==> config.mk <==
export PLATFORM = asap7
export DESIGN_NAME = uart_cmd_link_flat
export DESIGN_NICKNAME = d
export VERILOG_FILES = /design/src/rtl/uart_cmd_link_if.sv /design/src/rtl/uart_cmd_link.sv /design/src/flat_wrapper.sv
export SDC_FILE = /design/constraint.sdc
export NUM_CORES = 1
export LEC_CHECK = 0
export ABC_AREA = 1
export BUFFER_PORTS_ARGS = -buffer_cell BUFx2_ASAP7_75t_R
export CAP_MARGIN = 20
export CORE_ASPECT_RATIO = 0.5
export CORE_MARGIN = 2
export CORE_UTILIZATION = 55
export CORNER = BC
export CTS_BUF_LIST = BUFx8_ASAP7_75t_R BUFx16f_ASAP7_75t_R
export CTS_CLUSTER_SIZE = 20
export DETAILED_ROUTE_END_ITERATION = 8
export GPL_ROUTABILITY_DRIVEN = 0
export GPL_TIMING_DRIVEN = 0
export PLACE_DENSITY = 0.81
export SETUP_SLACK_MARGIN = 15.0
export SYNTH_ARGS = -nofsm -noshare
export SYNTH_HDL_FRONTEND = slang
export SYNTH_SLANG_ARGS = --single-unit
==> constraint.sdc <==
# times in ps, capacitances in fF
create_clock -name clk -period 300 [get_ports clk]
set_input_delay 75 -clock clk [delete_from_list [all_inputs] [get_ports clk]]
set_output_delay 75 -clock clk [all_outputs]
set_load 10 [all_outputs]
==> src/rtl/uart_cmd_link_if.sv <==
// Command-processor side of uart_cmd_link: received command, response trigger/byte and tx status.
// master = command processor, slave = the serial link.
interface uart_cmd_link_if;
  logic [15:0] cmd;
  logic        cmd_rdy;
  logic        clr_cmd_rdy;
  logic        trmt;
  logic [7:0]  resp;
  logic        tx_done;

  modport master (
    output clr_cmd_rdy, trmt, resp,
    input  cmd, cmd_rdy, tx_done
  );

  modport slave (
    input  clr_cmd_rdy, trmt, resp,
    output cmd, cmd_rdy, tx_done
  );
endinterface

==> src/rtl/uart_cmd_link.sv <==
// 8N1 UART link: two received bytes (high first) form a 16-bit command; one response byte is sent back.
// Optional `CMD_TIMEOUT_EN drops a stale high byte after three idle frame times.
module uart_cmd_link #(
  parameter int unsigned BAUD_DIV = 2604
) (
  input  logic            clk,
  input  logic            rst,
  input  logic            RX,
  output logic            TX,
  uart_cmd_link_if.slave  cmd_if
);

  localparam logic [15:0] BAUD_FULL = 16'(BAUD_DIV);
  localparam logic [15:0] BAUD_HALF = 16'(BAUD_DIV / 2);

  typedef enum logic { R_IDLE, R_SHIFT } rx_state_t;
  typedef enum logic { A_HI,   A_LO    } asm_state_t;
  typedef enum logic { T_IDLE, T_SHIFT } tx_state_t;

  // ---------------- RX synchronizer and engine ----------------
  logic       r_rx_sync1, r_rx_sync2, r_rx_prev;
  rx_state_t  r_rx_state, w_rx_next;
  logic [15:0] r_rx_cnt;
  logic [3:0]  r_rx_bits;
  logic [7:0]  r_rx_shift;
  logic        r_byte_rdy;
  logic        w_rx_fall, w_rx_tick, w_rx_start, w_rx_sample, w_rx_good;

  always_ff @(posedge clk or posedge rst) begin
    if (rst) begin
      r_rx_sync1 <= 1'b1;
      r_rx_sync2 <= 1'b1;
      r_rx_prev  <= 1'b1;
    end else begin
      r_rx_sync1 <= RX;
      r_rx_sync2 <= r_rx_sync1;
      r_rx_prev  <= r_rx_sync2;
    end
  end

  assign w_rx_fall = r_rx_prev & ~r_rx_sync2;
  assign w_rx_tick = (r_rx_cnt == 16'd1);

  always_ff @(posedge clk or posedge rst) begin
    if (rst) r_rx_state <= R_IDLE;
    else     r_rx_state <= w_rx_next;
  end

  always_comb begin
    w_rx_next = r_rx_state;
    case (r_rx_state)
      R_IDLE:  if (w_rx_fall) w_rx_next = R_SHIFT;
      R_SHIFT: if (w_rx_tick) begin
        if ((r_rx_bits == 4'd0 && r_rx_sync2) || r_rx_bits == 4'd9) w_rx_next = R_IDLE;
      end
      default: w_rx_next = R_IDLE;
    endcase
  end

  always_comb begin
    w_rx_start  = (r_rx_state == R_IDLE) && w_rx_fall;
    w_rx_sample = (r_rx_state == R_SHIFT) && w_rx_tick;
    w_rx_good   = w_rx_sample && (r_rx_bits == 4'd9) && r_rx_sync2;
  end

  always_ff @(posedge clk or posedge rst) begin
    if (rst) begin
      r_rx_cnt   <= '0;
      r_rx_bits  <= '0;
      r_rx_shift <= '0;
      r_byte_rdy <= 1'b0;
    end else begin
      r_byte_rdy <= w_rx_good;
      if (w_rx_start) begin
        r_rx_cnt  <= BAUD_HALF;
        r_rx_bits <= '0;
      end else if (w_rx_sample) begin
        r_rx_cnt  <= BAUD_FULL;
        r_rx_bits <= r_rx_bits + 4'd1;
        if (r_rx_bits >= 4'd1 && r_rx_bits <= 4'd8)
          r_rx_shift <= {r_rx_sync2, r_rx_shift[7:1]};
      end else if (r_rx_state == R_SHIFT) begin
        r_rx_cnt <= r_rx_cnt - 16'd1;
      end else begin
        r_rx_cnt <= '0;
      end
    end
  end

  // ---------------- Command assembly ----------------
  asm_state_t  r_asm_state, w_asm_next;
  logic [7:0]  r_hi;
  logic [15:0] r_cmd;
  logic        r_cmd_rdy;
  logic        w_hi_load, w_cmd_load, w_to_hit;

`ifdef CMD_TIMEOUT_EN
  localparam logic [21:0] TO_LIMIT = 22'(30 * BAUD_DIV);
  logic [21:0] r_to_cnt;

  always_ff @(posedge clk or posedge rst) begin
    if (rst)                       r_to_cnt <= '0;
    else if (w_hi_load)            r_to_cnt <= '0;
    else if (r_asm_state == A_LO)  r_to_cnt <= r_to_cnt + 22'd1;
  end

  assign w_to_hit = (r_asm_state == A_LO) && !r_byte_rdy && (r_to_cnt == TO_LIMIT);
`else
  assign w_to_hit = 1'b0;
`endif

  always_ff @(posedge clk or posedge rst) begin
    if (rst) r_asm_state <= A_HI;
    else     r_asm_state <= w_asm_next;
  end

  always_comb begin
    w_asm_next = r_asm_state;
    case (r_asm_state)
      A_HI:    if (r_byte_rdy) w_asm_next = A_LO;
      A_LO:    if (r_byte_rdy || w_to_hit) w_asm_next = A_HI;
      default: w_asm_next = A_HI;
    endcase
  end

  always_comb begin
    w_hi_load  = (r_asm_state == A_HI) && r_byte_rdy;
    w_cmd_load = (r_asm_state == A_LO) && r_byte_rdy;
  end

  // Setting cmd_rdy outranks a coincident clear request.
  always_ff @(posedge clk or posedge rst) begin
    if (rst) begin
      r_hi      <= '0;
      r_cmd     <= '0;
      r_cmd_rdy <= 1'b0;
    end else begin
      if (w_hi_load) r_hi <= r_rx_shift;
      if (w_cmd_load) begin
        r_cmd     <= {r_hi, r_rx_shift};
        r_cmd_rdy <= 1'b1;
      end else if (w_hi_load || cmd_if.clr_cmd_rdy) begin
        r_cmd_rdy <= 1'b0;
      end
    end
  end

  assign cmd_if.cmd     = r_cmd;
  assign cmd_if.cmd_rdy = r_cmd_rdy;

  // ---------------- TX engine ----------------
  tx_state_t   r_tx_state, w_tx_next;
  logic [9:0]  r_tx_shift;
  logic [15:0] r_tx_cnt;
  logic [3:0]  r_tx_bits;
  logic        r_tx_done;
  logic        w_tx_tick, w_tx_load, w_tx_shift, w_tx_end;

  assign w_tx_tick = (r_tx_cnt == 16'd1);

  always_ff @(posedge clk or posedge rst) begin
    if (rst) r_tx_state <= T_IDLE;
    else     r_tx_state <= w_tx_next;
  end

  always_comb begin
    w_tx_next = r_tx_state;
    case (r_tx_state)
      T_IDLE:  if (cmd_if.trmt) w_tx_next = T_SHIFT;
      T_SHIFT: if (w_tx_tick && r_tx_bits == 4'd9) w_tx_next = T_IDLE;
      default: w_tx_next = T_IDLE;
    endcase
  end

  always_comb begin
    w_tx_load  = (r_tx_state == T_IDLE) && cmd_if.trmt;
    w_tx_shift = (r_tx_state == T_SHIFT) && w_tx_tick;
    w_tx_end   = w_tx_shift && (r_tx_bits == 4'd9);
  end

  // Ones shift in behind the frame, so bit 0 doubles as the idle-high line level.
  always_ff @(posedge clk or posedge rst) begin
    if (rst) begin
      r_tx_shift <= '1;
      r_tx_cnt   <= '0;
      r_tx_bits  <= '0;
      r_tx_done  <= 1'b0;
    end else begin
      if (w_tx_load) begin
        r_tx_shift <= {1'b1, cmd_if.resp, 1'b0};
        r_tx_cnt   <= BAUD_FULL;
        r_tx_bits  <= '0;
        r_tx_done  <= 1'b0;
      end else if (w_tx_shift) begin
        r_tx_shift <= {1'b1, r_tx_shift[9:1]};
        r_tx_cnt   <= BAUD_FULL;
        r_tx_bits  <= r_tx_bits + 4'd1;
        if (w_tx_end) r_tx_done <= 1'b1;
      end else if (r_tx_state == T_SHIFT) begin
        r_tx_cnt <= r_tx_cnt - 16'd1;
      end else begin
        r_tx_cnt <= '0;
      end
    end
  end

  assign TX             = r_tx_shift[0];
  assign cmd_if.tx_done = r_tx_done;

endmodule

==> src/flat_wrapper.sv <==
// flat-port wrapper written by rule: the top's interface ports become plain ports
module uart_cmd_link_flat 
#(
  parameter int unsigned BAUD_DIV = 2604
)
  (clk, rst, RX, TX, cmd_if_clr_cmd_rdy, cmd_if_trmt, cmd_if_resp, cmd_if_cmd, cmd_if_cmd_rdy, cmd_if_tx_done);
  uart_cmd_link_if cmd_if_i ();
  input  logic clk;
  input  logic rst;
  input  logic RX;
  output logic TX;
  input wire logic [$bits(cmd_if_i.clr_cmd_rdy)-1:0] cmd_if_clr_cmd_rdy;
  input wire logic [$bits(cmd_if_i.trmt)-1:0] cmd_if_trmt;
  input wire logic [$bits(cmd_if_i.resp)-1:0] cmd_if_resp;
  output wire logic [$bits(cmd_if_i.cmd)-1:0] cmd_if_cmd;
  output wire logic [$bits(cmd_if_i.cmd_rdy)-1:0] cmd_if_cmd_rdy;
  output wire logic [$bits(cmd_if_i.tx_done)-1:0] cmd_if_tx_done;
  assign cmd_if_i.clr_cmd_rdy = cmd_if_clr_cmd_rdy;
  assign cmd_if_i.trmt = cmd_if_trmt;
  assign cmd_if_i.resp = cmd_if_resp;
  assign cmd_if_cmd = cmd_if_i.cmd;
  assign cmd_if_cmd_rdy = cmd_if_i.cmd_rdy;
  assign cmd_if_tx_done = cmd_if_i.tx_done;
  uart_cmd_link #(.BAUD_DIV(BAUD_DIV)) u_core (.clk(clk), .rst(rst), .RX(RX), .TX(TX), .cmd_if(cmd_if_i));
endmodule
Yosys cells after proc, flatten, opt, wreduce, memory -nomap -nowiden. Index checks and enable logic that the tools add are counted.

Input bits: 13. Bits in latches: 0. Word-level logic and storage cells: 81. Output and inout port bits: 19. Memory bits (read-only): 0. Memories: 0. Flip-flop bits (word level): 91. Bits in writable memories: 0.

Eq/ne operators: 4. Bitwise logic cells: 6. $add $sub $neg: 4. Div/mod/pow operators: 0. Reduce and logical (&&, ||, !) cells: 21. Mux-type cells: 27. Magnitude comparators: 2. $mul: 0. Shift operators: 0.

Operators by type and width (number): 16-bit 2-to-1 mux (6); 16-bit by 1-bit equality test with 1-bit output, second input constant (2); 16-bit by 1-bit subtractor with 16-bit output, second input constant (2); 10-bit 2-to-1 mux (2); 4-bit 2-to-1 mux (4); 1-bit logical AND (12); 1-bit 2-to-1 mux (12); 4-bit by 1-bit adder with 4-bit output, second input constant (2); 4-bit equality test, second input constant (2); 2-bit nonzero test (4); 1-bit case mux with 2 select lines (3); 1-bit NOT (5); 4-bit by 1-bit >= comparator with 1-bit output, second input constant (1); 4-bit <= comparator, second input constant (1); 4-bit zero test (1); 3-bit AND reduction (1); 1-bit logical OR (2); 2-bit AND reduction (1); 1-bit bitwise AND (1).

Depth between registers and ports, before layout. Gate-level depths: netlist of the first run.

Depth after elaboration: 6. Gate-level depth with buffers: 9. Gate-level depth less buffers: 8.

Worst setup path after synthesis of the first run. Ideal clock, no wire load.

Path kind: reg-to-reg. Start: register u_core.r_tx_cnt[4]. End: register u_core.r_tx_bits[1]. Required time: 285.0 ps. Buffers on the path: 1. Stages on the path, launching flop included: 9. Slack: 115.9 ps. Arrival time: 169.2 ps. Setup time: 15.0 ps. Cells stage by stage: DFFASRHQNx1 -> NAND2x2 -> NOR2x2 -> NAND2x2 -> NOR2x2 -> AOI21x1 -> BUFx6f -> NAND2x2 -> NAND2x2.

Longest elaborated chain between the ends: 3.

RTL lines: start, declared (RTL line uart_cmd_link.sv:154) `logic [15:0] r_tx_cnt;`; start signal, assigned (RTL line uart_cmd_link.sv:200) `r_tx_cnt <= r_tx_cnt - 16'd1;`; 16-bit by 1-bit equality test with 1-bit output (RTL line uart_cmd_link.sv:159) `assign w_tx_tick = (r_tx_cnt == 16'd1);`; 1-bit logical AND (RTL line uart_cmd_link.sv:177) `w_tx_shift = (r_tx_state == T_SHIFT) && w_tx_tick;`; 2-bit nonzero test (no source line); end signal, assigned (RTL line uart_cmd_link.sv:197) `r_tx_bits <= r_tx_bits + 4'd1;`; end, declared (RTL line uart_cmd_link.sv:155) `logic [3:0] r_tx_bits;`.

No other way between the ends. A chain may end at the register's enable or synchronous reset.

Worst setup path in the final report of the first run.
Start: register u_core.r_tx_cnt[2]. End: register u_core.r_tx_bits[1].

Same word-level chain as after synthesis.

==> out/qor.yml, run 1 <==
drt:
  wire_per_inst_um: 1.623
  drc: 0
  viasPerCell: 6.310
  drtIter0Drc: 117
  ant_nets: 0
  vias: 4354
  wl_mm: 1.120
  first_pass_iters: 4
logic_synthesis:
  netlist_area_um2: 73.50
  yosysSeqAreaShare_pct: 46.42
  synth_seq_cells: 90
  yosysWarnings: 1
  async_flop_share_pct: 100.0
  synth_cell_types: 35
  synth.area.top_cells: "DFFASRHQNx1 (46%), NAND2x1 (8.2%), NOR2x1 (6.7%)"
  synth_top_cell_by_area: "DFFASRHQNx1"
  synth_top_cell_area_share_pct: 46.42
  synthCells: 494
  syn_avg_cell_area_um2: 0.1488
  ys.flop_type: "DFFASRHQNx1"
sta:
  setup_slack_ps: 99.79
  relSlewSlack_pct: 66.90
  max_clock_freq_mhz: 4995
  finalCriticalPeriod_ps: 200.2
  post-route-period-util_pct: 66.74
  slew_violations: 0
  finalSetupViolations: 0
  rsz0062_at_grt: "false"
  setup-tns-final_ps: 0
  final_hold_viol_count: 0
  worstMarginPinSlew_ps: 105.9
  skew_ps: 3.718
power_and_ir_drop:
  leakagePower_nw: 44.34
  power.density_mw_per_mm2: 12820
  peakVddDrop_uv: 4564
placed_design:
  io_buffers: 31
  dp_hpwl_um: 858.1
  place_inst: 674
  place_ws_ps: 104.9
setup_path:
  path_class: "flip-flop to flip-flop"
  arrival_ps: 227
  cp_max_fo: 10
  critPathRequiredTime_ps: 327
  startpoint_type: "flip-flop"
  end_kind: "flip-flop"
clocking:
  tritoncts: "built"
  path_clk_slew_ps: 15
  numCtsBuffers: 9
  clk_latency_ps: 43
  clock_path_buffers: 2
  root_buffer: "BUFx8"
  ctsResizeCount: 0
  cts_hold_buf: 0
  cts_setup_buffers: 0
  clock-sinks: 90
  cts-htree-levels: 3
job:
  maxCapViolCount: 0
floorplan:
  rows: 29
  die_width_um: 20.35
  core_um2: 127.3
  die_y_um: 12.17
  initial_core_util_pct: 57.75
  num_io_pins: 32
  dieArea_um2: 247.7
layout:
  antenna_cells: 0
  area_growth_pct: 14.48
  final_layout_size_suffix_gt1_share_pct: 21.84
  nNetsFinal: 640
  fin_cells: 690
  num-fill-cells: 648
hold_path:
  hold_class: "flip-flop to flip-flop"
global_routing:
  grt_pass1_vias: 4205
  grt_util_m3_pct: 12.81
  grt.m4_usage_pct: 1.657
  grt_pass1_wl_mm: 1.930
  grtUsageTotal_pct: 5.792
  top_usage_layer: "M3"
  grt_max_degree: 35
  grt_overflow: 0
  m2_usage_pct: 12.23
status:
  status: "finished clean"
## worst paths after layout
| check | start | to | slack (ps) | cells past startpoint |
|---|---|---|---|---|
| max reg2reg | u_core.r_tx_cnt[2] | u_core.r_tx_bits[1] | 100 | 8 |
| max in group asynchronous | rst | u_core.r_rx_prev | 170 | 3 |
| min | u_core.r_rx_sync1 | u_core.r_rx_sync2 | 31 | 1 |
| max | u_core.r_tx_cnt[2] | u_core.r_tx_bits[1] | 100 | 8 |
| min reg2reg | u_core.r_rx_sync1 | u_core.r_rx_sync2 | 31 | 1 |
| min in group asynchronous | rst | u_core.cmd_if.cmd[14] | 52 | 2 |
## power breakdown
group	internal [mW]	total [mW]	switching, mW
clock network	0.159	0.319	0.160
logic	0.133	0.336	0.203
registers	0.367	0.423	0.0568
total	0.658	1.08	0.420
## cell usage after synthesis, drive strengths merged, types with 5 or more instances
cell        n
BUF        11
AND3        8
OAI21      34
AND2       11
AOI21      20
NOR3        5
DFFASRHQN  90
NAND2      83
NAND3      19
INV        72
OA21       17
NOR2       65
AO21       36
XOR2       13
## layer usage
metal  vias up  wire length (um)
M7           -                 0
M6           0                 0
M5           0                30
M4          41                68
M3         159               609
M2        2432               411
M1        1722                 -
## worst max-delay path: stages (launching register included)
cell and delay (ps):
DFFASRHQNx1 53, NAND2x1 26, INVx1 17, NAND2x2 16, NOR2x2 8, AOI21x1 20, BUFx6f 24, NAND2x2 9
NAND2x2 7
## sequential cells by signal, indices dropped and copies added, names as in the netlist, 4 cells and up
signal / flops
u_core.cmd_if.cmd: 16
u_core.r_rx_cnt: 16
u_core.r_tx_cnt: 16
u_core.r_tx_shift: 9
u_core.r_hi: 8
u_core.r_rx_shift: 8
u_core.r_rx_bits: 4
u_core.r_tx_bits: 4
## through the flow
stage	power [mW]	utilization [%]	instance area, um2	hold WS, ps
after global routing	1.113	66.11	84.14	29.69
final	1.079	66.11	84.14	31.43
after CTS	1.084	66.11	84.14	31.44
after global placement	0.7599	63.92	81.36	31.18
after floorplan	0.7352	-	77.41	30.83
after detailed placement	0.7666	64.43	82.00	31.60
## final cells by class
cell class | count | area [um2] | share of cell area (%)
multi-input combinational | 320 | 34.92 | 41.50
sequential | 90 | 34.12 | 40.55
inverter | 72 | 3.281 | 3.899
buffer | 11 | 1.152 | 1.369
timing repair buffer | 33 | 2.901 | 3.448
tap | 58 | 1.691 | 2.010
clock buffer | 10 | 1.750 | 2.079
tie | 90 | 3.937 | 4.679
clock inverter | 6 | 0.3937 | 0.4679
## layout by cell type, fill, tap and decap left out, types with 13 or more instances in the layout
master and instances:
DFFASRHQNx1 90, TIEHIx1 90, NAND2x1 69, INVx1 67, NOR2x1 56, BUFx2 36
AO21x1 36, OAI21x1 34, AOI21x1 20, NAND3x1 17, OA21x2 17, NAND2x2 14
XOR2x2 13
## cells by family (layout without fill, tap and decap cells)
| logic type | Yosys count | in the layout | synth area share (%) |
|---|---|---|---|
| flip-flops | 90 | 90 | 46.42 |
| XOR/XNOR | 16 | 16 | 3.491 |
| AND/OR/NAND/NOR | 195 | 195 | 28.41 |
| other | 1 | 90 | 0.05951 |
| AO/OA/AOI/OAI | 109 | 109 | 15.61 |
| buffers and inverters | 83 | 132 | 6.011 |
Note: power is estimated with default switching activity, not from simulation.
==> inputs of run 2 (changes only) <==
--- a/config.mk
+++ b/config.mk
@@ -5,7 +5,7 @@
 export SDC_FILE = /design/constraint.sdc
 export NUM_CORES = 1
 export LEC_CHECK = 0
-export ABC_AREA = 1
+export ABC_AREA = 0
 export BUFFER_PORTS_ARGS = -buffer_cell BUFx2_ASAP7_75t_R
 export CAP_MARGIN = 20
 export CORE_ASPECT_RATIO = 0.5
@@ -17,7 +17,7 @@
 export DETAILED_ROUTE_END_ITERATION = 8
 export GPL_ROUTABILITY_DRIVEN = 0
 export GPL_TIMING_DRIVEN = 0
-export PLACE_DENSITY = 0.81
+export PLACE_DENSITY = 0.78
 export SETUP_SLACK_MARGIN = 15.0
 export SYNTH_ARGS = -nofsm -noshare
 export SYNTH_HDL_FRONTEND = slang
==> constraint.sdc (replaced) <==
# times in ps, capacitances in fF
create_clock -name clk -period 206 [get_ports clk]
set_input_delay 51.5 -clock clk [delete_from_list [all_inputs] [get_ports clk]]
set_output_delay 51.5 -clock clk [all_outputs]
set_load 10 [all_outputs]
==> run 2 against run 1 <==
Compared with the run above: core utilization rose by 4.7 points; maximum frequency up 4.0%; highest routed layer unchanged; sequential share of layout area grew 3.2 points; clock-buffer cell count up 1; setup slack worse by 86 ps; combinational power rose to 2.6 times the previous value; critical endpoint is now u_core.r_rx_bits[3].
==> out/qor.yml, run 2 <==
status:
  status: "finished clean"
setup_path:
  end_kind: "flip-flop"
  startpoint_type: "flip-flop"
  cp_max_fo: 4  # -6
  arrival_ps: 219  # -8 ps
  path_class: "flip-flop to flip-flop"
  reg2reg_slack_ps: 13  # -86 ps
  critPathRequiredTime_ps: 233  # -94 ps
sta:
  max_clock_freq_mhz: 5194  # +4.0%
  final_hold_viol_count: 0  # unchanged
  rsz0062_at_grt: "true"
  finalCriticalPeriod_ps: 192.5  # -7.683 ps
  setup-tns-final_ps: 0  # unchanged
  slew_violations: 0  # unchanged
  setup_slack_ps: 13.47  # -86.32 ps
  skew_ps: 2.800  # -0.9180 ps
  worstMarginPinSlew_ps: 77.34  # -28.59 ps
  post-route-period-util_pct: 93.46  # +27 points
  relSlewSlack_pct: 75.83  # +8.9 points
  finalSetupViolations: 0  # unchanged
logic_synthesis:
  synth_seq_cells: 90  # unchanged
  synthCells: 390  # -21%
  netlist_area_um2: 63.70  # -13%
  syn_avg_cell_area_um2: 0.1633  # +9.8%
  synth.area.top_cells: "DFFASRHQNx1 (54%), AND2x2 (4.9%), OA21x2 (4.0%)"
  yosysMostFrequentCell: "DFFASRHQNx1"
  synth_top_cell_by_area: "DFFASRHQNx1"
  async_flop_share_pct: 100.0  # unchanged
  yosysSeqAreaShare_pct: 53.56  # +7.1 points
  synth_common_cells: "DFFASRHQNx1 (90), INVx1 (40), AND2x2 (36), AND3x1 (28), NAND2x1 (28)"
  synth_top_cell_area_share_pct: 53.56  # +7.1 points
  yosysWarnings: 1  # unchanged
  synth_cell_types: 34  # -2.9%
  ys.flop_type: "DFFASRHQNx1"
layout:
  area_growth_pct: 22.55
  fin_cells: 612  # -11%
  num-fill-cells: 553  # -15%
  nNetsFinal: 566  # -12%
  seq_area_um2: 34.12  # unchanged
  final_layout_size_suffix_gt1_share_pct: 37.10  # +15 points
  most-common-layout-cells: "DFFASRHQNx1 (90), TIEHIx1 (90), BUFx2 (40), INVx1 (39), AND2x2 (36)"
  multi_input_comb_area_um2: 26.94  # -23%
  stdcell_area_um2: 78.06  # -7.2%
  antenna_cells: 0  # unchanged
floorplan:
  dieArea_um2: 223.1  # -9.9%
  initial_core_util_pct: 57.79  # about the same
  rows: 27  # -6.9%
  die_y_um: 11.61  # -4.6%
  core_um2: 110.2  # -13%
  die_width_um: 19.22  # -5.5%
  num_io_pins: 32  # unchanged
power_and_ir_drop:
  peakVddDrop_uv: 8441  # +85%
  leakagePower_nw: 41.38  # -6.7%
  power_mw: 2.246  # +110%
  power.density_mw_per_mm2: 28770  # +120%
clocking:
  clock_path_buffers: 2  # unchanged
  clk_latency_ps: 41  # about the same
  cts-htree-levels: 3  # unchanged
  clock-sinks: 90  # unchanged
  tritoncts: "built"
  root_buffer: "BUFx8"
  cts_hold_buf: 0  # unchanged
  path_clk_slew_ps: 14  # about the same
  numCtsBuffers: 9  # unchanged
job:
  maxCapViolCount: 0  # unchanged
drt:
  ant_nets: 0  # unchanged
  first_pass_iters: 4  # unchanged
  drtIter0Drc: 102  # -13%
  wire_per_inst_um: 1.642  # +1.2%
  drc: 0  # unchanged
  wl_mm: 1.005  # -10%
  viasPerCell: 6.451  # +2.2%
  vias: 3948  # -9.3%
global_routing:
  grtUsageTotal_pct: 5.551  # -0.24 points
  grt_overflow: 0  # unchanged
  grt_max_degree: 27  # -23%
  grt_pass1_vias: 3700  # -12%
  grt_pass1_wl_mm: 1.683  # -13%
placed_design:
  place_inst: 566  # -16%
  io_buffers: 30  # -3.2%
  dp_hpwl_um: 715.5  # -17%
  place_area_um2: 72.73  # -11%
  place_ws_ps: 6.319  # -98.58 ps
hold_path:
  hold_class: "input pin to flip-flop"
==> run 2: cell types whose count changed after synthesis, sizes merged, moves of 8 or more <==
cell,change
AO21,-28
OA21,+8
NAND2,-54
NOR2,-55
AND3,+20
XNOR2,+12
OAI21,-22
AND4,+8
AND2,+26
NAND3,-17
INV,-29
==> run 2: what timing repair did <==
action / 4_1_cts / 5_1_grt
resized for setup: 6 / 5
setup buffers: 18 / 12
pin swaps: 5 / 5
setup endpoints to repair: 32 / 26
==> run 2: kinds of logic after synthesis <==
| logic type | share of synthesized area (%) |
|---|---|
| buf+inv | 5.081 |
| xor+xnor | 6.844 |
| simple gates | 20.03 |
| flops | 53.56 |
| compound gates | 14.42 |
| other cells | 0.06867 |
==> run 2: metrics by stage <==
stage	hold slack [ps]	util [%]
2_1_floorplan	30.83	-
3_3_place_gp	31.17	65.11
3_5_place_dp	31.26	65.98
4_1_cts	7.706	69.68
5_1_grt	6.340	70.82
6_report	8.000	70.82
==> run 2: layer usage <==
layer	part of all wire (%)	wire [um]	vias up	track usage (%)
M7	0	0	-	0
M6	0	0	0	0
M5	1.5	15	0	1.075
M4	8.3	83	18	2.355
M3	51	510	161	11.24
M2	39	396	2237	12.35
M1	-	-	1532	-
==> run 2: worst max-delay path, cell delays in order, from the launching register on <==
cell and delay [ps]:
DFFASRHQNx1 51, AND4x2 34, AND5x2 32, AND4x1 24
XNOR2x2 21, AND2x2 14
==> run 2: worst paths after layout <==
path / endpoint / cells past startpoint / startpoint
setup / recovery: u_core.r_rx_bits[3] / 5 / u_core.r_rx_cnt[6]
hold / removal: u_core.r_rx_sync1 / 1 / RX
setup reg to reg: u_core.r_rx_bits[3] / 5 / u_core.r_rx_cnt[6]
hold reg to reg: u_core.r_rx_sync2 / 1 / u_core.r_rx_sync1
max in group asynchronous: u_core.r_tx_shift[4] / 4 / rst
min in group asynchronous: u_core.cmd_if.cmd[2] / 2 / rst
==> run 2: layout make-up <==
class	instances	share of cell area, %
tie cells	90	5.043
inverters	43	2.521
well taps	54	2.017
multi-input cells	241	34.52
repair buffers	63	7.396
clock inverters	5	0.5790
flip-flops and latches	90	43.71
clock buffers	11	2.465
plain buffers	15	1.756
==> run 2: power by group <==
part           internal [mW]  switching, mW
registers              0.734          0.139
clock network          0.257          0.241
logic                  0.512          0.363
==> inputs of run 3 (changes only) <==
--- a/config.mk
+++ b/config.mk
@@ -8,17 +8,20 @@
 export ABC_AREA = 0
 export BUFFER_PORTS_ARGS = -buffer_cell BUFx2_ASAP7_75t_R
 export CAP_MARGIN = 20
+export CELL_PAD_IN_SITES_DETAIL_PLACEMENT = 0
+export CELL_PAD_IN_SITES_GLOBAL_PLACEMENT = 2
 export CORE_ASPECT_RATIO = 0.5
 export CORE_MARGIN = 2
-export CORE_UTILIZATION = 55
+export CORE_UTILIZATION = 43
 export CORNER = BC
 export CTS_BUF_LIST = BUFx8_ASAP7_75t_R BUFx16f_ASAP7_75t_R
 export CTS_CLUSTER_SIZE = 20
 export DETAILED_ROUTE_END_ITERATION = 8
 export GPL_ROUTABILITY_DRIVEN = 0
 export GPL_TIMING_DRIVEN = 0
-export PLACE_DENSITY = 0.78
+export PLACE_DENSITY = 0.84
 export SETUP_SLACK_MARGIN = 15.0
+export SKIP_CTS_REPAIR_TIMING = 1
 export SYNTH_ARGS = -nofsm -noshare
 export SYNTH_HDL_FRONTEND = slang
 export SYNTH_SLANG_ARGS = --single-unit
==> run 3 against run 2 <==
Compared with the run above: sequential power up 2%; register-to-register slack worse by 7 ps; first-iteration DRC count down 25%; highest routed layer unchanged; cell count up 0.16%; combinational power down 4.6%; worst hold slack better by 0.098 ps; maximum frequency down 3.4%; total power down 2.0%; global-route usage down 0.78 points; clock skew up 0.81 ps; clock-buffer cell count down 2; largest cell class unchanged.
==> out/qor.yml, run 3 (same netlist as run 2, synthesis figures left out) <==
power_and_ir_drop:
  leakagePower_nw: 41.08  # -0.73%
  swShare_pct: 33.94  # +0.84 points
  intPower_mw: 1.453  # -3.2%
  seq_power_share_pct: 40.4  # +1.5 points
  p_clk_share_pct: 21.7  # -0.5 points
  combPwrFrac_pct: 37.9  # -1.0 points
  peakVddDrop_uv: 6736  # -20%
  power.density_mw_per_mm2: 28320  # -1.5%
  p_switching_mw: 0.7469  # +0.49%
sta:
  slew_violations: 0  # unchanged
  worstMarginPinSlew_ps: 115.8  # +38.41 ps
  relSlewSlack_pct: 63.83  # -12 points
  final_hold_viol_count: 0  # unchanged
  rsz0062_at_grt: "true"
  finalSetupViolations: 0  # unchanged
  skew_ps: 3.609  # +0.8082 ps
  finalCriticalPeriod_ps: 199.3  # +6.777 ps
  setup-tns-final_ps: 0  # unchanged
  post-route-period-util_pct: 96.75  # +3.3 points
  holdWs_ps: 8.098  # +0.09773 ps
  max_clock_freq_mhz: 5017  # -3.4%
floorplan:
  core_um2: 143.3  # +30%
  dieArea_um2: 267.4  # +20%
  rows: 31  # +15%
  initial_core_util_pct: 44.46  # -13 points
  die_y_um: 12.61  # +8.6%
  num_io_pins: 32  # unchanged
  die_width_um: 21.21  # +10%
clocking:
  root_buffer: "BUFx8"
  path_clk_slew_ps: 16  # +2 ps
  numCtsBuffers: 9  # unchanged
  tritoncts: "built"
  cts-htree-levels: 3  # unchanged
  clk_latency_ps: 43  # about the same
  clock-sinks: 90  # unchanged
  clock_path_buffers: 2  # unchanged
setup_path:
  slowest_delay_ps: 53  # +2 ps
  reg2reg_slack_ps: 7  # -7 ps
  rr_startpoint: "u_core.r_rx_cnt[12]"
  path_delay_family: "simple AND/OR/NAND/NOR gates"
  startpoint_type: "flip-flop"
  endpoint: "u_core.r_rx_bits[3]"
  critPathSlowestCell: "DFFASRHQNx1"
  critPathRequiredTime_ps: 234  # about the same
  cp_max_fo: 6  # +2
  path_class: "flip-flop to flip-flop"
  path_depth: 5  # unchanged
  reg2regPathDepth: 5  # unchanged
  path_buf_inv: 0  # unchanged
  r2r_end: "u_core.r_rx_bits[3]"
  arrival_ps: 227  # +8 ps
  crit_start: "u_core.r_rx_cnt[12]"
  path_cells: "AND3x1 -> AND5x2 -> AND4x1 -> XNOR2x2 -> AND2x2"
  end_kind: "flip-flop"
drt:
  first_pass_iters: 3  # -1
  drtIter0Drc: 77  # -25%
  wl_mm: 1.035  # +3.0%
  wire_per_inst_um: 1.688  # +2.8%
  vias: 3863  # -2.2%
  drc: 0  # unchanged
  viasPerCell: 6.302  # -2.3%
  wl_m3_um: 521  # +2.2%
  wl_m4_um: 55  # -34%
  m2_length_um: 439  # +11%
  ant_nets: 0  # unchanged
global_routing:
  grtUsageTotal_pct: 4.767  # -0.78 points
  grt_overflow: 0  # unchanged
  grt_max_degree: 42  # +56%
  grt_pass1_vias: 3520  # -4.9%
  grt_pass1_wl_mm: 1.712  # +1.7%
hold_path:
  hold_class: "input pin to flip-flop"
  holdPathStages: 1  # unchanged
job:
  maxCapViolCount: 0  # unchanged
layout:
  nNetsFinal: 559  # -1.2%
  final_layout_size_suffix_gt1_share_pct: 36.12  # -0.98 points
  most-common-layout-cells: "DFFASRHQNx1 (90), TIEHIx1 (90), BUFx2 (40), INVx1 (39), AND2x2 (32)"
  area_growth_pct: 21.97
  antenna_cells: 0  # unchanged
status:
  status: "finished clean"
placed_design:
  io_buffers: 30  # unchanged
  dp_hpwl_um: 725.7  # +1.4%
run 3: cell count changes in the layout (fill, tap and decap cells not counted), moves of 2 or more:
cell,change
BUFx3,-7
AND2x2,-4
AND2x4,+4
INVx4,-4
INVx5,+4
AND3x2,-3
AND3x1,+2
BUFx6f,+2
BUFx8,-2
run 3: power by group through the flow:
stage	combinational (mW)	sequential, mW	clock [mW]
floorplan	0.643	0.899	0
global placement	0.684	0.918	0
detailed placement	0.695	0.916	0
CTS	0.697	0.905	0.486
global route	0.869	0.902	0.505
finish	0.834	0.888	0.478
run 3: metrics by stage:
step                      std cells  util (%)  power [mW]  cell area [um2]  setup WS, ps
after CTS                       589     52.23       2.088            74.84         2.337
after global placement          571     50.25       1.602            72.00        -22.27
after detailed placement        573     50.70       1.612            72.64         4.931
after global routing            613     54.23       2.276            77.70         2.887
after floorplan                 479         -       1.542            68.00         14.70
final                           613     54.23       2.200            77.70         6.695
run 3: area by class of cell:
cell class | instances | area (um2)
fillers | 790 | 65.58
flip-flops and latches | 90 | 34.12
multi-input cells | 241 | 27.26
repair buffers | 56 | 4.986
tie cells | 90 | 3.937
inverters | 43 | 1.983
well taps | 62 | 1.808
clock buffers | 9 | 1.575
plain buffers | 15 | 1.400
clock inverters | 7 | 0.6269
run 3: worst min-delay path by stage:
stage / from / to / slack [ps]
3_5_place_dp: u_core.r_rx_sync1 / u_core.r_rx_sync2 / 31
2_1_floorplan: u_core.r_rx_sync1 / u_core.r_rx_sync2 / 31
4_1_cts: RX / u_core.r_rx_sync1 / 7
3_3_place_gp: u_core.r_rx_sync1 / u_core.r_rx_sync2 / 31
5_1_grt: RX / u_core.r_rx_sync1 / 5
6_report: RX / u_core.r_rx_sync1 / 8
run 3: routing by layer:
| layer | up-vias | share of wire [%] | track usage, % |
|---|---|---|---|
| M2 | 2224 | 42 | 10.86 |
| M6 | 0 | 0 | 0 |
| M1 | 1519 | - | - |
| M4 | 21 | 5.3 | 1.765 |
| M5 | 0 | 1.7 | 1.142 |
| M3 | 99 | 50 | 9.449 |
| M7 | - | 0 | 0 |
